### config.mk
export PLATFORM = asap7
export DESIGN_NAME = board_io_ctrl
export DESIGN_NICKNAME = d
export VERILOG_FILES = /design/src/rtl/board_io_ctrl.sv
export SDC_FILE = /design/constraint.sdc
export NUM_CORES = 1
export LEC_CHECK = 0
export ABC_CLOCK_PERIOD_IN_PS = 510
export BUFFER_PORTS_ARGS = -buffer_cell BUFx4_ASAP7_75t_R
export CAP_MARGIN = 20
export CORE_MARGIN = 0.5
export CORE_UTILIZATION = 40
export CORNER = BC
export CTS_CLUSTER_DIAMETER = 20
export DETAILED_ROUTE_END_ITERATION = 10
export PLACE_DENSITY = 0.58
export REMOVE_ABC_BUFFERS = 1
export SYNTH_ARGS = -nofsm -noshare
export SYNTH_HDL_FRONTEND = slang
export SYNTH_SLANG_ARGS = --single-unit
### constraint.sdc
# times in ps, capacitances in fF
create_clock -name clk -period 510 [get_ports clk]
set_input_delay 51 -clock clk [delete_from_list [all_inputs] [get_ports clk]]
set_output_delay 51 -clock clk [all_outputs]
set_load 5 [all_outputs]
### src/rtl/board_io_ctrl.sv
// Board I/O peripheral on the J1 I/O bus: debounced keys with edge capture, switches,
// LEDs, 7-segment digits and the USB pull-up with a timed soft-detach.
//
// state  | meaning
// IDLE   | usb_attach follows attach_en
// DETACH | pull-up released while the detach timer runs down
module board_io_ctrl #(
  parameter logic [15:0] BASE_ADDR       = 16'h0010,
  parameter int          NUM_KEYS        = 4,
  parameter int          NUM_SW          = 10,
  parameter int          NUM_LEDG        = 8,
  parameter int          NUM_LEDR        = 10,
  parameter int          NUM_HEX         = 4,
  parameter int          DEBOUNCE_CYCLES = 480000,
  parameter int          DETACH_CYCLES   = 480000,
  parameter bit          ATTACH_ON_RESET = 1'b1
) (
  input  logic                  clk,
  input  logic                  reset_n,
  input  logic                  io_rd,
  input  logic                  io_wr,
  input  logic [15:0]           io_addr,
  input  logic [15:0]           io_dout,
  output logic [15:0]           io_din,
  input  logic [NUM_KEYS-1:0]   key,
  input  logic [NUM_SW-1:0]     sw,
  output logic [7*NUM_HEX-1:0]  hex,
  output logic [NUM_LEDG-1:0]   ledg,
  output logic [NUM_LEDR-1:0]   ledr,
  output logic                  usb_attach
);

  localparam int DB_W = (DEBOUNCE_CYCLES > 2) ? $clog2(DEBOUNCE_CYCLES) : 1;
  localparam logic [DB_W-1:0] DB_LAST = DB_W'(DEBOUNCE_CYCLES - 1);
  localparam int DET_W = $clog2(DETACH_CYCLES + 1);
  localparam logic [DET_W-1:0] DET_LOAD = DET_W'(DETACH_CYCLES);

  localparam logic [0:0] IDLE   = 1'b0;
  localparam logic [0:0] DETACH = 1'b1;

  function automatic logic [6:0] seg7(input logic [3:0] n);
    logic [6:0] on;
    case (n)
      4'h0: on = 7'h3F;  4'h1: on = 7'h06;  4'h2: on = 7'h5B;  4'h3: on = 7'h4F;
      4'h4: on = 7'h66;  4'h5: on = 7'h6D;  4'h6: on = 7'h7D;  4'h7: on = 7'h07;
      4'h8: on = 7'h7F;  4'h9: on = 7'h6F;  4'hA: on = 7'h77;  4'hB: on = 7'h7C;
      4'hC: on = 7'h39;  4'hD: on = 7'h5E;  4'hE: on = 7'h79;  default: on = 7'h71;
    endcase
    return ~on;
  endfunction

  logic                   hit, rd_hit, wr_hit, detach_req;
  logic [2:0]             offset;
  logic [NUM_KEYS-1:0]    key_meta, key_sync, key_deb, key_edge, press, edge_clr;
  logic [NUM_SW-1:0]      sw_meta, sw_sync;
  logic [DB_W-1:0]        db_cnt [NUM_KEYS];
  logic [4*NUM_HEX-1:0]   hex_val;
  logic                   attach_en, busy;
  logic [0:0]             state;
  logic [DET_W-1:0]       det_cnt;
  logic [15:0]            rdata;

  assign hit        = (io_addr[15:3] == BASE_ADDR[15:3]);
  assign offset     = io_addr[2:0];
  assign rd_hit     = io_rd & hit;
  assign wr_hit     = io_wr & hit;
  assign detach_req = wr_hit & (offset == 3'd6) & io_dout[1];
  assign edge_clr   = (wr_hit && offset == 3'd1) ? io_dout[NUM_KEYS-1:0] : '0;

  // keys idle high (released), so the synchronisers and debounced state reset to ones
  always_ff @(posedge clk or negedge reset_n) begin
    if (!reset_n) begin
      key_meta <= '1;
      key_sync <= '1;
      sw_meta  <= '0;
      sw_sync  <= '0;
    end else begin
      key_meta <= key;
      key_sync <= key_meta;
      sw_meta  <= sw;
      sw_sync  <= sw_meta;
    end
  end

  always_comb begin
    press = '0;
    for (int i = 0; i < NUM_KEYS; i++)
      press[i] = key_deb[i] & ~key_sync[i] & (db_cnt[i] == DB_LAST);
  end

  always_ff @(posedge clk or negedge reset_n) begin
    if (!reset_n) begin
      key_deb  <= '1;
      key_edge <= '0;
      for (int i = 0; i < NUM_KEYS; i++) db_cnt[i] <= '0;
    end else begin
      for (int i = 0; i < NUM_KEYS; i++) begin
        if (key_sync[i] != key_deb[i]) begin
          if (db_cnt[i] == DB_LAST) begin
            key_deb[i] <= ~key_deb[i];
            db_cnt[i]  <= '0;
          end else begin
            db_cnt[i] <= db_cnt[i] + 1'b1;
          end
        end else begin
          db_cnt[i] <= '0;
        end
      end
      key_edge <= (key_edge & ~edge_clr) | press;
    end
  end

  always_ff @(posedge clk or negedge reset_n) begin
    if (!reset_n) begin
      hex_val   <= '0;
      hex       <= '1;
      ledg      <= '0;
      ledr      <= '0;
      attach_en <= ATTACH_ON_RESET;
    end else if (wr_hit) begin
      case (offset)
        3'd3: begin
          hex_val <= io_dout[4*NUM_HEX-1:0];
          for (int d = 0; d < NUM_HEX; d++) hex[7*d +: 7] <= seg7(io_dout[4*d +: 4]);
        end
        3'd4: ledg <= io_dout[NUM_LEDG-1:0];
        3'd5: ledr <= io_dout[NUM_LEDR-1:0];
        3'd6: attach_en <= io_dout[0];
        default: ;
      endcase
    end
  end

  // a detach request while detaching restarts the full interval
  always_ff @(posedge clk or negedge reset_n) begin
    if (!reset_n) begin
      state      <= IDLE;
      det_cnt    <= '0;
      usb_attach <= 1'b0;
      busy       <= 1'b0;
    end else begin
      case (state)
        IDLE: begin
          usb_attach <= attach_en;
          busy       <= 1'b0;
          if (detach_req) begin
            det_cnt <= DET_LOAD;
            state   <= DETACH;
          end
        end
        default: begin
          usb_attach <= 1'b0;
          busy       <= 1'b1;
          if (detach_req) begin
            det_cnt <= DET_LOAD;
          end else begin
            det_cnt <= det_cnt - 1'b1;
            if (det_cnt == DET_W'(1)) state <= IDLE;
          end
        end
      endcase
    end
  end

  always_comb begin
    rdata = '0;
    case (offset)
      3'd0: rdata[NUM_KEYS-1:0]  = ~key_deb;
      3'd1: rdata[NUM_KEYS-1:0]  = key_edge;
      3'd2: rdata[NUM_SW-1:0]    = sw_sync;
      3'd3: rdata[4*NUM_HEX-1:0] = hex_val;
      3'd4: rdata[NUM_LEDG-1:0]  = ledg;
      3'd5: rdata[NUM_LEDR-1:0]  = ledr;
      3'd6: rdata[2:0]           = {busy | (state == DETACH), 1'b0, attach_en};
      default: ;
    endcase
  end

  always_ff @(posedge clk or negedge reset_n) begin
    if (!reset_n) io_din <= '0;
    else          io_din <= rd_hit ? rdata : '0;
  end

endmodule

### asap7_excerpts/config.mk
# Excerpt of asap7/config.mk
# The design's config.mk overrides what is set with ?=.
export DONT_USE_CELLS          = *x1p*_ASAP7* *xp*_ASAP7*
export DONT_USE_CELLS          += SDF* ICG*
export MIN_ROUTING_LAYER       ?= M2
export MIN_CLK_ROUTING_LAYER   ?= M4
export MAX_ROUTING_LAYER       ?= M7
### asap7_excerpts/tech.lef
# Excerpt of asap7/lef/asap7_tech_1x_201209.lef
LAYER M1
  TYPE ROUTING ;
  DIRECTION VERTICAL ;
  PITCH 0.036 ;
  WIDTH 0.018 ;
END M1
LAYER M2
  TYPE ROUTING ;
  DIRECTION HORIZONTAL ;
  WIDTH 0.018 ;
  PITCH 0.045 0.036 ;
END M2
LAYER M3
  TYPE ROUTING ;
  DIRECTION VERTICAL ;
  PITCH 0.036 ;
  WIDTH 0.018 ;
END M3
LAYER M4
  TYPE ROUTING ;
  DIRECTION HORIZONTAL ;
  PITCH 0.048 ;
  WIDTH 0.024 ;
END M4
LAYER M5
  TYPE ROUTING ;
  DIRECTION VERTICAL ;
  PITCH 0.048 ;
  WIDTH 0.024 ;
END M5
LAYER M6
  TYPE ROUTING ;
  DIRECTION HORIZONTAL ;
  PITCH 0.064 ;
  WIDTH 0.032 ;
END M6
LAYER M7
  TYPE ROUTING ;
  DIRECTION VERTICAL ;
  PITCH 0.064 ;
  WIDTH 0.032 ;
  TYPE ROUTING ;
  DIRECTION VERTICAL ;
END M7
# Excerpt of asap7/lef/asap7sc7p5t_28_R_1x_220121a.lef
SITE asap7sc7p5t
  CLASS CORE ;
  SIZE 0.054 BY 0.270 ;
END asap7sc7p5t
### asap7_excerpts/setRC.tcl
# Excerpt of asap7/setRC.tcl
# kohm/um and fF/um, for estimates until the routed wires are extracted.
set_layer_rc -layer M2 -resistance 4.62311E-02 -capacitance 1.84542E-01
set_layer_rc -layer M3 -resistance 3.63251E-02 -capacitance 1.53955E-01
set_layer_rc -layer M4 -resistance 2.03083E-02 -capacitance 1.89434E-01
set_layer_rc -layer M5 -resistance 1.93005E-02 -capacitance 1.71593E-01
set_layer_rc -layer M6 -resistance 1.18619E-02 -capacitance 1.76146E-01
set_layer_rc -layer M7 -resistance 1.25311E-02 -capacitance 1.47030E-01
set_wire_rc -signal -resistance 3.23151E-02 -capacitance 1.73323E-01
set_wire_rc -clock -resistance 5.13971E-02 -capacitance 1.44549E-01
### asap7_excerpts/cells.lib
/* Excerpt of the cell library that the flow read, with its values unchanged. Cells: for some kinds
   of gate, the type with the most total area after synthesis of the first run. It also covers part
   of the worst setup path after layout of the first run. Some of that path's arcs have their delay
   table, with only the index points near the path's slews and loads. The other tables are samples,
   cut to their first index points. All files have the units and conditions of the first. Other
   cells, attributes and tables are omitted. */
/* asap7/lib/NLDM/asap7sc7p5t_OA_RVT_FF_nldm_211120.lib.gz */
library (asap7sc7p5t_OA_RVT_FF_nldm_211120) {
  delay_model : table_lookup;
  capacitive_load_unit (1,ff);
  leakage_power_unit : "1pW";
  time_unit : "1ps";
  voltage_unit : "1V";
  input_threshold_pct_fall : 50;
  input_threshold_pct_rise : 50;
  nom_temperature : 0;
  nom_voltage : 0.77;
  output_threshold_pct_fall : 50;
  output_threshold_pct_rise : 50;
  slew_lower_threshold_pct_fall : 10;
  slew_lower_threshold_pct_rise : 10;
  slew_upper_threshold_pct_fall : 90;
  slew_upper_threshold_pct_rise : 90;
  operating_conditions (PVT_0P77V_0C) {
    process : 1;
    temperature : 0;
    voltage : 0.77;
  }
  cell (OA21x2_ASAP7_75t_R) {
    area : 0.10206;
    leakage_power () {
      value : 118.393;
    }
    pin (Y) {
      direction : output;
      function : "(A1 * B) + (A2 * B)";
      max_capacitance : 92.16;
    }
    pin (A1) {
      direction : input;
      capacitance : 0.618357;
    }
    pin (A2) {
      direction : input;
      capacitance : 0.64849;
    }
    pin (B) {
      direction : input;
      capacitance : 0.636321;
    }
  }
}
/* asap7/lib/NLDM/asap7sc7p5t_SIMPLE_RVT_FF_nldm_211120.lib.gz */
library (asap7sc7p5t_SIMPLE_RVT_FF_nldm_250407) {
  lu_table_template (delay_template_7x7) {
    variable_1 : input_net_transition;
    variable_2 : total_output_net_capacitance;
  }
  power_lut_template (power_template_7x7) {
    variable_1 : input_transition_time;
    variable_2 : total_output_net_capacitance;
  }
  cell (AND2x2_ASAP7_75t_R) {
    area : 0.08748;
    pin (Y) {
      direction : output;
      function : "(A * B)";
      max_capacitance : 92.16;
      timing () {
        related_pin : "B";
        timing_sense : positive_unate;
        timing_type : combinational;
        cell_rise (delay_template_7x7) {
          index_1 ("5, 10");
          index_2 ("1.44, 2.88");
          values ( \
            "14.5526, 17.064", \
            "16.0074, 18.5079" \
          );
        }
      }
    }
    pin (A) {
      direction : input;
      capacitance : 0.565527;
    }
    pin (B) {
      direction : input;
      capacitance : 0.577011;
    }
  }
  cell (AND3x1_ASAP7_75t_R) {
    area : 0.08748;
    cell_leakage_power : 64.4823;
    leakage_power () {
      value : 64.4823;
    }
    pin (Y) {
      direction : output;
      function : "(A * B * C)";
      max_capacitance : 46.08;
    }
    pin (A) {
      direction : input;
      capacitance : 0.653322;
    }
    pin (B) {
      direction : input;
      capacitance : 0.612447;
    }
    pin (C) {
      direction : input;
      capacitance : 0.645417;
    }
  }
  cell (NAND2x1_ASAP7_75t_R) {
    area : 0.08748;
    cell_leakage_power : 73.0228;
    leakage_power () {
      value : 73.0228;
    }
    pin (Y) {
      direction : output;
      function : "(!A) + (!B)";
      max_capacitance : 46.08;
      internal_power () {
        related_pin : "B";
        rise_power (power_template_7x7) {
          index_1 ("5, 10");
          index_2 ("0.72, 1.44, 2.88");
          values ( \
            "0.258992, 0.283162, 0.305277", \
            "0.236216, 0.257186, 0.281577" \
          );
        }
      }
    }
    pin (A) {
      direction : input;
      capacitance : 1.07898;
    }
    pin (B) {
      direction : input;
      capacitance : 1.08055;
    }
  }
  cell (OR3x1_ASAP7_75t_R) {
    area : 0.08748;
    pin (Y) {
      direction : output;
      function : "(A) + (B) + (C)";
      max_capacitance : 46.08;
      timing () {
        related_pin : "B";
        timing_sense : positive_unate;
        timing_type : combinational;
        cell_fall (delay_template_7x7) {
          index_1 ("20, 40");
          index_2 ("5.76, 11.52");
          values ( \
            "36.6892, 50.3726", \
            "40.5594, 54.3197" \
          );
        }
      }
    }
    pin (A) {
      direction : input;
      capacitance : 0.653695;
    }
    pin (B) {
      direction : input;
      capacitance : 0.613187;
    }
    pin (C) {
      direction : input;
      capacitance : 0.646268;
    }
  }
  cell (OR5x1_ASAP7_75t_R) {
    area : 0.11664;
    pin (Y) {
      direction : output;
      function : "(A) + (B) + (C) + (D) + (E)";
      max_capacitance : 46.08;
      timing () {
        related_pin : "E";
        timing_sense : positive_unate;
        timing_type : combinational;
        cell_fall (delay_template_7x7) {
          index_1 ("20, 40, 80");
          index_2 ("1.44, 2.88, 5.76, 11.52");
          values ( \
            "36.968, 42.1233, 50.6051, 65.3382", \
            "39.3605, 44.5211, 53.0345, 67.7755", \
            "42.4702, 47.7857, 56.4203, 71.3412" \
          );
        }
      }
    }
    pin (A) {
      direction : input;
      capacitance : 0.56734;
    }
    pin (B) {
      direction : input;
      capacitance : 0.522478;
    }
    pin (C) {
      direction : input;
      capacitance : 0.520474;
    }
    pin (D) {
      direction : input;
      capacitance : 0.52088;
    }
    pin (E) {
      direction : input;
      capacitance : 0.561649;
    }
  }
  cell (XOR2x2_ASAP7_75t_R) {
    area : 0.16038;
    pin (Y) {
      direction : output;
      function : "(A * !B) + (!A * B)";
      max_capacitance : 92.16;
      timing () {
        related_pin : "B";
        timing_sense : non_unate;
        timing_type : combinational;
        cell_rise (delay_template_7x7) {
          index_1 ("10, 20");
          index_2 ("1.44, 2.88");
          values ( \
            "25.3921, 28.0178", \
            "28.3523, 30.9757" \
          );
        }
      }
    }
    pin (A) {
      direction : input;
      capacitance : 0.995826;
    }
    pin (B) {
      direction : input;
      capacitance : 1.08174;
    }
  }
}
/* asap7/lib/NLDM/asap7sc7p5t_SEQ_RVT_FF_nldm_220123.lib */
library (asap7sc7p5t_SEQ_RVT_FF_nldm_220123) {
  lu_table_template (delay_template_7x7) {
    variable_1 : input_net_transition;
    variable_2 : total_output_net_capacitance;
  }
  power_lut_template (passive_power_template_7x1) {
    variable_1 : input_transition_time;
  }
  cell (DFFASRHQNx1_ASAP7_75t_R) {
    area : 0.37908;
    leakage_power () {
      value : 190.671;
    }
    pin (QN) {
      direction : output;
      function : "IQN";
      max_capacitance : 46.08;
      timing () {
        related_pin : "CLK";
        timing_sense : non_unate;
        timing_type : rising_edge;
        cell_fall (delay_template_7x7) {
          index_1 ("10, 20, 40");
          index_2 ("1.44, 2.88, 5.76");
          values ( \
            "41.9779, 48.2945, 57.9249", \
            "44.7739, 51.0991, 60.73", \
            "48.9207, 55.2367, 64.8754" \
          );
        }
      }
    }
    pin (CLK) {
      direction : input;
      capacitance : 0.503152;
      internal_power () {
        when : "(!D * !RESETN * !SETN * !QN)";
        rise_power (passive_power_template_7x1) {
          index_1 ("5, 10, 20");
          values ( \
            "0.3345, 0.32966, 0.324972" \
          );
        }
      }
    }
    pin (D) {
      direction : input;
      capacitance : 0.623429;
    }
    pin (RESETN) {
      direction : input;
      capacitance : 0.802909;
    }
    pin (SETN) {
      direction : input;
      capacitance : 1.16446;
    }
    ff (IQN,IQNN) {
      clear : "!SETN";
      clocked_on : "CLK";
      next_state : "!D";
      preset : "!RESETN";
    }
  }
}
# Cells and area after synthesis of the first run, for the excerpt's cell types
# synth_cell_usage
cell_type,count,area_um2
DFFASRHQNx1,213,80.744
NAND2x1,123,10.760
AND3x1,76,6.648
OA21x2,63,6.430
XOR2x2,28,4.491
AND2x2,50,4.374
OR3x1,49,4.287
OR5x1,5,0.583
other types (25),434,36.567
total,1041,154.883

# Slew, load and delay along the final worst setup path of the first run
# Loads are pin plus wire capacitance. Wire resistance can move a delay away from a plain table lookup.
# layout_path_start
path_type,register to register
launch_clk_at_ps,72.3
# layout_arcs
cell_type,pins,edges,input_wire_delay_ps,input_slew_ps,fanout,output_load_fF,arc_delay_ps,out_arrival_ps
DFFASRHQNx1,CLK -> QN,rise -> fall,0.0,12.1,5,4.61,54.4,126.6
OR5x1,E -> Y,fall -> fall,0.3,37.5,6,4.94,50.0,177.0
OR3x1,B -> Y,fall -> fall,0.6,34.5,10,8.48,45.1,222.7
OR5x1,E -> Y,fall -> fall,1.9,49.4,2,1.92,41.7,266.4
XOR2x2,B -> Y,fall -> rise,0.2,18.5,1,0.76,26.7,293.2
AND2x2,B -> Y,rise -> rise,0.0,7.0,1,0.72,13.9,307.1
# layout_path_end
t_arrival_ps,307.1
required_time_ps,569.1
slack_ps,262.0

==> results of run 1 <==
[worst min path at each step]
| stage | from | to | cells past startpoint | slack [ps] |
|---|---|---|---|---|
| floorplan | reset_n | attach_en$_DFFE_PN1P_ | 0 | 25 |
| global placement | sw_meta[8]$_DFF_PN0_ | sw_sync[8]$_DFF_PN0_ | 1 | 31 |
| detailed placement | key_meta[3]$_DFF_PN1_ | key_sync[3]$_DFF_PN1_ | 1 | 31 |
| CTS | io_dout[3] | hex[1]$_DFFE_PN1P_ | 3 | 2 |
| global route | sw[4] | sw_meta[4]$_DFF_PN0_ | 3 | 0.04 |
| finish | reset_n | det_cnt[15]$_DFFE_PN0P_ | 1 | -5 |
[cell usage after synthesis (all sizes together)]
cell type / number
AO32: 12
INV: 126
AOI21: 15
OA22: 12
AND3: 76
OAI21: 20
OR3: 50
NOR2: 38
NOR3: 1
MAJ: 4
AOI211: 1
NAND2: 123
AO22: 7
OA222: 1
OR5: 5
OA21: 63
AO21: 48
XOR2: 28
OR4: 23
BUF: 47
OA211: 7
AND4: 16
XNOR2: 13
OR2: 36
DFFASRHQN: 213
AND2: 51
AOI221: 1
AND5: 3
TIEHI: 1
[registers in the layout (all words and copies together), names as in the netlist, 4 cells and up]
register	cells
ledg	8
io_din	16
key_meta	4
sw_sync	10
sw_meta	10
key_edge	4
ledr	10
hex_val	16
db_cnt	76
det_cnt	19
hex	28
key_deb	4
key_sync	4
[routing by layer]
metal | track usage | routed length [µm]
M7 | 0 | 0
M6 | 0 | 0
M5 | 0.0182 | 96
M4 | 0.0181 | 179
M3 | 0.163 | 1420
M2 | 0.195 | 1170
[logic make-up (layout without fill, tap and decap cells)]
logic type,after synthesis,after routing,share of synthesized area
other,1,213,0.000282
flip-flops,213,213,0.521
buffers and inverters,173,314,0.0579
XOR/XNOR,41,41,0.0425
AND/OR/NAND/NOR,422,422,0.245
AO/OA/AOI/OAI,187,187,0.130
adder cells (fa/ha/maj),4,4,0.00339
[report_power, final]
| part | leakage, nW | total [mW] | internal (mW) | switching (mW) |
|---|---|---|---|---|
| logic | 70.4 | 0.118 | 0.0510 | 0.0668 |
| clock network | 4.85 | 0.497 | 0.282 | 0.215 |
| registers | 24.1 | 0.455 | 0.446 | 0.00915 |
| total | 99.4 | 1.07 | 0.779 | 0.291 |
[layout by cell type, fill, tap and decap left out, drive strengths merged, types with 12 or more instances in the layout]
master	n
AND2	51
DFFASRHQN	213
OAI21	20
OR4	23
AO32	12
XNOR2	13
NOR2	38
NAND2	123
AO21	48
INV	126
OA21	63
OA22	12
BUF	188
AND3	76
OR3	50
OR2	36
AOI21	15
XOR2	28
TIEHI	213
AND4	16
[through the flow]
step / hold WS, ps / cells / power (mW) / util / setup WS (ps)
3_5_place_dp: 31.1 / 1467 / 0.578 / 0.465 / 215
2_1_floorplan: 25.2 / 1206 / 0.532 / - / 120
4_1_cts: 1.56 / 1537 / 1.08 / 0.486 / 262
3_3_place_gp: 31.5 / 1467 / 0.578 / 0.465 / 217
6_report: -5.17 / 1538 / 1.07 / 0.486 / 262
5_1_grt: 0.0442 / 1538 / 1.11 / 0.486 / 255
[final cells by class]
type	instances	area [µm²]
fill	2036	196
sequential	213	80.7
multi-input combinational	654	65.1
timing repair buffer	148	14.4
tie	213	9.32
clock buffer	40	5.82
inverter	126	5.51
tap	144	4.20
[what timing repair did]
action | CTS | global route
endpoints found under the hold margin | 16 | 1
resized for setup | 0 | 0
hold buffers | 30 | 1
==> key figures, run 1 <==
Timing
  – Setup Viol. Count Final: 0
  – Accumulated negative setup slack: 0 ps
  – Final Hold Slack: -5.17 ps
  – Slew Limit Fails: 0
  – Minimum clock period: 248 ps
  – Setup repair after global routing missed its margin: false
  – Number of hold-slack violations in the final timing report: 6
  – Part of the cycle the worst path needs: 0.486
  – Actual slew at the worst max-slew pin: 238 ps
  – Slew headroom: 0.256
  – Worst Clk Skew: ~4.2 ps
  – Fmax: 4.03 GHz

Floorplanning
  – Overall die height: 20.7 µm
  – Floorplan Core Area: 381 µm²
  – Row cnt: 72
  – Number of primary I/O pins: 113
  – Die span in x: 20.7 µm
  – Die area: approximately 430 µm²
  – Starting density of the core: 0.406

Flow run
  – Maxcap violations: 0

Power
  – Lkg Pwr: 99.4 nW
  – PD cells: approximately 5800 nW/µm²
  – Worst VDD drop: 1.75 mV

Setup path
  – Setup slack of the most critical reg-to-reg path: 262 ps
  – Critical path origin: db_cnt[38]$_DFF_PN0_
  – Register-to-Register Path Depth: 5
  – Cell with the most instances on the worst path: OR5x1_ASAP7_75t_R
  – Critical path capture point type: flop
  – Critical path's largest stage delay: 54 ps
  – Kind of start point of the critical path: flop
  – Endpoint of the worst setup timing path: db_cnt[56]$_DFF_PN0_
  – Cell breakdown of the critical path: OR5x1, OR3x1, OR5x1, XOR2x2, AND2x2
  – Critical path depth in cells: 5
  – Setup CP Type: reg -> reg
  – Worst Path Required: between 500 and 600 ps
  – Slowest cell on the critical path: DFFASRHQNx1_ASAP7_75t_R
  – Capture point of the worst reg-to-reg path: db_cnt[56]$_DFF_PN0_
  – Kind of cell with the highest combined delay on the critical path: simple AND/OR/NAND/NOR gates
  – Worst EP arrival: 307 ps
  – RR Startpoint: db_cnt[38]$_DFF_PN0_
  – Peak fanout along the critical path: 10
  – WP buf/inv: 0

Routing
  – Final WL: 2.86 mm
  – 1st-iter DRT viols: 255
  – Via-per-instance ratio: 6.66
  – First drt pass iteration count: 4
  – Post-detailed-route wirelength per cell: around 1.9 µm
  – Number of design rule violations left after detail routing: 0
  – Post-route antenna net violation count: 0
  – Overall via count from detail_route: 10.2k

Clock network
  – Largest buffer count on any clock path: 3
  – Source-to-sink clock delay at the later pin of the worst-skew pair: 73 ps
  – Reg clk slew, reported paths: ~12 ps
  – Root Buffer Master: BUFx4_ASAP7_75t_R
  – CTS HTree Levels: 1
  – TritonCTS clock tree: done
  – Clock tree sinks: 213
  – Cts bufs inserted: 26
  – Post-CTS Repair Setup Buffers: 0

Cells and area
  – N_diodes: 0
  – Layout overhead on the synthesized area: 19.5%
  – Non-Filler Cell Area, Final: between 150 and 200 µm²
  – Fraction of layout cells with a size suffix above 1: 0.291
  – Final #Nets: 1432

Synthesis
  – Instance count of the mapped netlist: 1041
  – Netlist cell types: 33
  – Biggest area contributors in the synthesized netlist: DFFASRHQNx1_ASAP7_75t_R (52%), NAND2x1_ASAP7_75t_R (6.9%), AND3x1_ASAP7_75t_R (4.3%)
  – Number of synthesized register bits: approximately 210
  – Area share of the largest cell type after synthesis: 0.521
  – Average footprint of a synthesized cell: 0.149 µm²
  – Sequential-to-total area share from yosys stat: 0.521
  – YS warnings: 1
  – Syn Std Cell Area: 155 µm²
  – Area leader, netlist: DFFASRHQNx1_ASAP7_75t_R

Place
  – Port bufs: 112
  – Weighted congestion at the end of routability-driven global placement: roughly 0.55
  – Area of placed instances: 177 µm²
  – Placed wire-length estimate after detailed placement: 1.99 mm

Global routing
  – Number of global-route vias before repair: 9339
  – Global-route wire length before repair: 4.58 mm
  – Overall routing resource usage: 0.0804
  – Maximum number of pins on one net before global-route repair: 85
  – Total grt overflow: 0

Outcome
  – Violated checks: hold timing
  – Status: finished with violations

Hold path
  – Kind of path behind the tightest hold check: in -> async
Note: power is estimated with default switching activity, not from simulation.
==> inputs of run 2 (changes only) <==
--- a/config.mk
+++ b/config.mk
@@ -5,7 +5,7 @@
 export SDC_FILE = /design/constraint.sdc
 export NUM_CORES = 1
 export LEC_CHECK = 0
-export ABC_CLOCK_PERIOD_IN_PS = 510
+export ABC_CLOCK_PERIOD_IN_PS = 240
 export BUFFER_PORTS_ARGS = -buffer_cell BUFx4_ASAP7_75t_R
 export CAP_MARGIN = 20
 export CORE_MARGIN = 0.5
==> constraint.sdc (replaced) <==
# times in ps, capacitances in fF
create_clock -name clk -period 240 [get_ports clk]
set_input_delay 24 -clock clk [delete_from_list [all_inputs] [get_ports clk]]
set_output_delay 24 -clock clk [all_outputs]
set_load 5 [all_outputs]
==> key figures, run 2 (synthesis gave the netlist of run 1 again) <==
Timing
  – Slew headroom: 0.658 (+0.402)
  – Setup slack after layout: 13.2 ps (-249 ps)
  – Worst Clk Skew: 6.19 ps (+1.98 ps)
  – Setup Viol. Count Final: 0 (unchanged)
  – Actual slew at the worst max-slew pin: 109 ps (-129 ps)
  – Slew Limit Fails: 0 (unchanged)
  – Fmax: 4.41 GHz (+9.4%)
  – Minimum clock period: 227 ps (-21.2 ps)
  – Accumulated negative setup slack: 0 ps (unchanged)
  – Final Hold Slack: 3.56 ps (+8.73 ps)
  – Setup repair after global routing missed its margin: false
  – Number of hold-slack violations in the final timing report: 0 (-6)
  – Part of the cycle the worst path needs: 0.945 (+0.459)

Routing
  – Overall via count from detail_route: 10.8k (+5.3%)
  – Post-detailed-route wirelength per cell: 1.80 µm (-3.3%)
  – First drt pass iteration count: 4 (unchanged)
  – 1st-iter DRT viols: 255 (unchanged)
  – Final WL: 3.01 mm (+5.4%)
  – Number of design rule violations left after detail routing: 0 (unchanged)
  – Via-per-instance ratio: 6.43 (-3.4%)
  – Post-route antenna net violation count: 0 (unchanged)

Floorplanning
  – Number of primary I/O pins: 113 (unchanged)
  – Die area: 428 µm² (unchanged)
  – Floorplan Core Area: 381 µm² (unchanged)
  – Overall die height: 20.7 µm (unchanged)
  – Starting density of the core: 0.406 (unchanged)
  – Die span in x: 20.7 µm (unchanged)
  – Row cnt: 72 (unchanged)

Setup path
  – Critical path capture point type: flop
  – Setup slack of the most critical reg-to-reg path: 13 ps (-249 ps)
  – Peak fanout along the critical path: 7 (-3)
  – Worst Path Required: 300 ps (-269 ps)
  – Capture point of the worst reg-to-reg path: db_cnt[36]$_DFF_PN0_
  – Kind of start point of the critical path: flop
  – RR Startpoint: db_cnt[25]$_DFF_PN0_
  – Setup CP Type: reg -> reg
  – Register-to-Register Path Depth: 5 (unchanged)
  – Worst EP arrival: 287 ps (-20 ps)

Flow run
  – Maxcap violations: 0 (unchanged)

Cells and area
  – Max FFs per register: 76 (unchanged)
  – Filler cell count in the final layout: 2005 (-1.5%)
  – N_diodes: 0 (unchanged)
  – Layout overhead on the synthesized area: 27.3%
  – Most flops, register: db_cnt
  – Largest registers: db_cnt x76, hex x28, det_cnt x19
  – Final #Nets: 1563 (+9.1%)
  – Commonest non-fill, non-tap cells in the layout: DFFASRHQNx1_ASAP7_75t_R (213), TIEHIx1_ASAP7_75t_R (213), BUFx2_ASAP7_75t_R (136), INVx1_ASAP7_75t_R (126), NAND2x1_ASAP7_75t_R (123)
  – Fraction of layout cells with a size suffix above 1: 0.355 (+0.0638)
  – Non-Filler Cell Area, Final: 197 µm² (+6.5%)

Place
  – Port bufs: 112 (unchanged)
  – Area of placed instances: 180 µm² (+1.6%)
  – Placed wire-length estimate after detailed placement: 2.06 mm (+3.4%)
  – Setup Slack @ Placement: 16.6 ps (-199 ps)
  – Weighted congestion at the end of routability-driven global placement: 0.563 (+2.8%)

Clock network
  – Reg clk slew, reported paths: 12 ps (about the same)
  – TritonCTS clock tree: done
  – Root Buffer Master: BUFx4_ASAP7_75t_R
  – Source-to-sink clock delay at the later pin of the worst-skew pair: 75 ps (+2 ps)
  – Hold-fix buffers, CTS: 127 (+320%)
  – CTS HTree Levels: 1 (unchanged)
  – Cts bufs inserted: 26 (unchanged)
  – Clock tree sinks: 213 (unchanged)
  – CTS resizes: 0 (unchanged)
  – Largest buffer count on any clock path: 3 (unchanged)
  – Post-CTS Repair Setup Buffers: 0 (unchanged)

Power
  – Worst VDD drop: 4.58 mV (+160%)
  – PD cells: 13100 nW/µm² (+130%)
  – Lkg Pwr: 110 nW (+11%)
  – Total Power Consumption: 2.58 mW (+140%)

Global routing
  – Maximum number of pins on one net before global-route repair: 55 (-35%)
  – Global-route wire length before repair: 4.89 mm (+6.6%)
  – Total grt overflow: 0 (unchanged)
  – Overall routing resource usage: 0.0854 (+0.00506)
  – Number of global-route vias before repair: 9988 (+6.9%)

Hold path
  – Number of cells on the worst hold path: 5
  – Kind of path behind the tightest hold check: in -> reg
  – End point of the most critical hold path: attach_en$_DFFE_PN1P_
  – HP Start: io_wr

Outcome
  – Status: complete, no violations
-- run 2: changes by cell type in the layout (fill, tap and decap cells not counted), sizes merged --
cell | previous run | this run
BUF | 188 | 325
INV | 126 | 127
-- run 2: worst max-delay path by stage --
stage | cells after the start | endpoint | from | slack [ps]
after floorplan | 5 | hex[2]$_DFFE_PN1P_ | io_addr[11] | -123
after global placement | 5 | db_cnt[36]$_DFF_PN0_ | db_cnt[25]$_DFF_PN0_ | 19
after detailed placement | 5 | db_cnt[36]$_DFF_PN0_ | db_cnt[25]$_DFF_PN0_ | 17
after CTS | 5 | db_cnt[36]$_DFF_PN0_ | db_cnt[25]$_DFF_PN0_ | 14
after global routing | 5 | db_cnt[52]$_DFF_PN0_ | db_cnt[40]$_DFF_PN0_ | 10
final | 5 | db_cnt[36]$_DFF_PN0_ | db_cnt[25]$_DFF_PN0_ | 13
-- run 2: per-stage QoR --
stage,utilization,instances
floorplan,-,1206
global placement,0.472,1498
detailed placement,0.472,1498
CTS,0.517,1672
global route,0.517,1676
finish,0.517,1676
-- run 2: layout make-up --
class	count	area (µm²)	share of cell area
Clock inverter	1	0.0729	0.000370
Inverter	126	5.51	0.0280
Tie cell	213	9.32	0.0473
Tap cell	144	4.20	0.0213
Multi-Input combinational cell	654	65.1	0.330
Sequential cell	213	80.7	0.410
Clock buffer	46	7.76	0.0393
Timing Repair Buffer	279	24.4	0.124
-- run 2: report_power, final --
group          leakage, nW  internal, mW  switching, mW
combinational         79.3         0.139          0.157
sequential            24.1         0.947         0.0154
clock                 6.81         0.833          0.489
total                  110          1.92          0.661
-- run 2: worst max-delay path, cell delays in order, from the launching register on --
cell and delay, ps:
DFFASRHQNx1_ASAP7_75t_R 49, OR4x1_ASAP7_75t_R 37, OR3x1_ASAP7_75t_R 36, OR5x1_ASAP7_75t_R 47, XOR2x2_ASAP7_75t_R 29, AND2x2_ASAP7_75t_R 14
-- run 2: per-layer routing --
metal	wire length, µm	vias up	share of wire	global-route usage
M7	0	-	0	0
M6	0	0	0	0
M5	106	0	0.035	0.0187
M4	194	111	0.064	0.0193
M3	1490	427	0.49	0.173
M2	1230	6067	0.41	0.208
M1	-	4173	-	-
==> inputs of run 3 (changes only) <==
--- a/config.mk
+++ b/config.mk
@@ -14,6 +14,7 @@
 export CTS_CLUSTER_DIAMETER = 20
 export DETAILED_ROUTE_END_ITERATION = 10
 export PLACE_DENSITY = 0.58
+export RECOVER_POWER = 100
 export REMOVE_ABC_BUFFERS = 1
 export SYNTH_ARGS = -nofsm -noshare
 export SYNTH_HDL_FRONTEND = slang
==> key figures, run 3 (synthesis gave the netlist of run 1 again) <==
Routing
  – First drt pass iteration count: 4 (unchanged)
  – 1st-iter DRT viols: 252 (-1.2%)
  – Number of design rule violations left after detail routing: 0 (unchanged)
  – Overall via count from detail_route: 10.8k (+0.11%)
  – Post-detailed-route wirelength per cell: 1.80 µm (+0.17%)
  – Post-route antenna net violation count: 0 (unchanged)
  – Final WL: 3.02 mm (+0.17%)
  – M4 routed WL: 191 µm (-1.5%)
  – WL M2: 1.23 mm (+0.41%)
  – M3 wire len: 1.49 mm (about the same)
  – Via-per-instance ratio: 6.44 (+0.11%)

Cells and area
  – Final #Nets: 1563 (unchanged)
  – Largest registers: db_cnt x76, hex x28, det_cnt x19
  – Fraction of the core area covered by cells at the end of the flow: 0.516 (-0.00184)
  – Commonest non-fill, non-tap cells in the layout: DFFASRHQNx1_ASAP7_75t_R (213), TIEHIx1_ASAP7_75t_R (213), BUFx2_ASAP7_75t_R (158), INVx1_ASAP7_75t_R (126), NAND2x1_ASAP7_75t_R (123)
  – Layout overhead on the synthesized area: 26.8%
  – Fraction of layout cells with a size suffix above 1: 0.354 (-0.000653)
  – Count of placed standard cells in the final layout, fillers left out: 1676 (unchanged)
  – Max FFs per register: 76 (unchanged)
  – Most flops, register: db_cnt
  – N_diodes: 0 (unchanged)

Timing
  – Slew Limit Fails: 0 (unchanged)
  – Minimum clock period: 229 ps (+2.22 ps)
  – Fmax: 4.37 GHz (-0.97%)
  – Slew headroom: 0.348 (-0.310)
  – Part of the cycle the worst path needs: 0.954 (+0.00924)
  – Actual slew at the worst max-slew pin: 209 ps (+99.2 ps)
  – Setup repair after global routing missed its margin: false
  – Worst Clk Skew: 6.50 ps (+0.316 ps)
  – Setup Viol. Count Final: 0 (unchanged)
  – Accumulated negative setup slack: 0 ps (unchanged)
  – Number of hold-slack violations in the final timing report: 0 (unchanged)
  – Setup slack after layout: 11.0 ps (-2.22 ps)

Clock network
  – CTS resizes: 0 (unchanged)
  – Reg clk slew, reported paths: 12 ps (about the same)
  – CTS HTree Levels: 1 (unchanged)
  – Post-CTS Repair Setup Buffers: 0 (unchanged)
  – Clock tree sinks: 213 (unchanged)
  – Source-to-sink clock delay at the later pin of the worst-skew pair: 75 ps (about the same)
  – TritonCTS clock tree: done
  – Cts bufs inserted: 26 (unchanged)
  – Largest buffer count on any clock path: 3 (unchanged)
  – Root Buffer Master: BUFx4_ASAP7_75t_R

Place
  – Port bufs: 112 (unchanged)
  – Placed wire-length estimate after detailed placement: 2.06 mm (unchanged)
  – Setup Slack @ Placement: 16.6 ps (unchanged)
  – Number of instances in the placed design: 1498 (unchanged)
  – Weighted congestion at the end of routability-driven global placement: 0.563 (unchanged)

Power
  – Total Power Consumption: 2.58 mW (about the same)
  – PD cells: 13100 nW/µm² (+0.29%)
  – Share of power burned in registers: 0.373 (about the same)
  – Sw Pwr: 662 µW (about the same)
  – Worst VDD drop: 4.59 mV (+0.26%)
  – Share of power burned in the clock network: 0.513 (about the same)
  – Lkg Pwr: 109 nW (-1.4%)
  – Int Power: 1.92 mW (-0.12%)
  – Logic gate share of total power: 0.113 (-0.002)
  – Switching share of power: 0.257 (+0.000383)

Global routing
  – Total grt overflow: 0 (unchanged)
  – Global-route layer with the greatest usage: M2
  – M4 GRT Util: 0.0193 (unchanged)
  – Number of global-route vias before repair: 9988 (unchanged)
  – Global-route wire length before repair: 4.89 mm (unchanged)
  – M2 track demand over resource: 0.208 (unchanged)
  – Overall routing resource usage: 0.0854 (unchanged)
  – Maximum number of pins on one net before global-route repair: 55 (unchanged)
  – M3 global-route usage: 0.173 (unchanged)

Setup path
  – Peak fanout along the critical path: 7 (unchanged)
  – Worst Path Required: 309 ps (+9 ps)
  – Setup CP Type: reg -> reg
  – Worst EP arrival: 298 ps (+11 ps)
  – Kind of start point of the critical path: flop
  – Critical path capture point type: flop
  – Register-to-Register Path Depth: 5 (unchanged)

Hold path
  – Kind of path behind the tightest hold check: in -> async

Floorplanning
  – Floorplan Core Area: 381 µm² (unchanged)
  – Starting density of the core: 0.406 (unchanged)
  – Number of primary I/O pins: 113 (unchanged)
  – Die area: 428 µm² (unchanged)
  – Overall die height: 20.7 µm (unchanged)
  – Die span in x: 20.7 µm (unchanged)
  – Row cnt: 72 (unchanged)

Outcome
  – Status: complete, no violations

Flow run
  – Maxcap violations: 0 (unchanged)
[run 3: layout make-up]
class	count	area, µm²
clock buffer	46	7.76
clock inverter	1	0.0729
fill	2013	185
inverter	126	5.51
multi-input combinational	654	65.1
sequential	213	80.7
tap	144	4.20
tie	213	9.32
timing repair buffer	279	23.8
[run 3: path summary, 6_finish.rpt]
path | start | end | slack, ps
worst max-delay path | db_cnt[40]$_DFF_PN0_ | db_cnt[52]$_DFF_PN0_ | 11
worst min-delay path | reset_n | det_cnt[6]$_DFFE_PN0P_ | 3
worst max register to register | db_cnt[40]$_DFF_PN0_ | db_cnt[52]$_DFF_PN0_ | 11
worst min register to register | sw_meta[8]$_DFF_PN0_ | sw_sync[8]$_DFF_PN0_ | 27
max in group asynchronous | reset_n | hex[12]$_DFFE_PN1P_ | 80
min in group clk | io_wr | attach_en$_DFFE_PN1P_ | 3
[run 3: what timing repair did]
| action | 4_1_cts | 5_1_grt |
|---|---|---|
| hold buffers | 127 | 4 |
| endpoints found under the hold margin | 284 | 4 |
| endpoints found under the setup margin | 0 | 0 |
[run 3: worst max-delay path, cell delays in order, from the launching register on]
cell,delay (ps)
DFFASRHQNx1_ASAP7_75t_R,49
OR5x1_ASAP7_75t_R,47
OR4x1_ASAP7_75t_R,38
OR4x2_ASAP7_75t_R,37
AND2x2_ASAP7_75t_R,23
OA211x2_ASAP7_75t_R,30
[run 3: power by group through the flow]
stage	logic [mW]	clock network, mW	registers [mW]
final	0.292	1.32	0.963
after floorplan	0.145	0	0.985
after CTS	0.294	1.35	0.963
after global routing	0.309	1.39	0.964
after detailed placement	0.252	0	0.984
after global placement	0.251	0	0.984
[run 3: per-layer routing]
layer | part of all wire | vias to the layer above
M1 | - | 4173
M6 | 0 | 0
M3 | 0.49 | 423
M5 | 0.035 | 0
M2 | 0.41 | 6082
M4 | 0.063 | 112
M7 | 0 | -
[run 3: metrics by stage]
step	hold WS [ps]	instance area, µm²
after floorplan	-1.79	161
after global placement	30.3	180
after detailed placement	30.3	180
after CTS	0.119	197
after global routing	-0.199	196
final	2.91	196
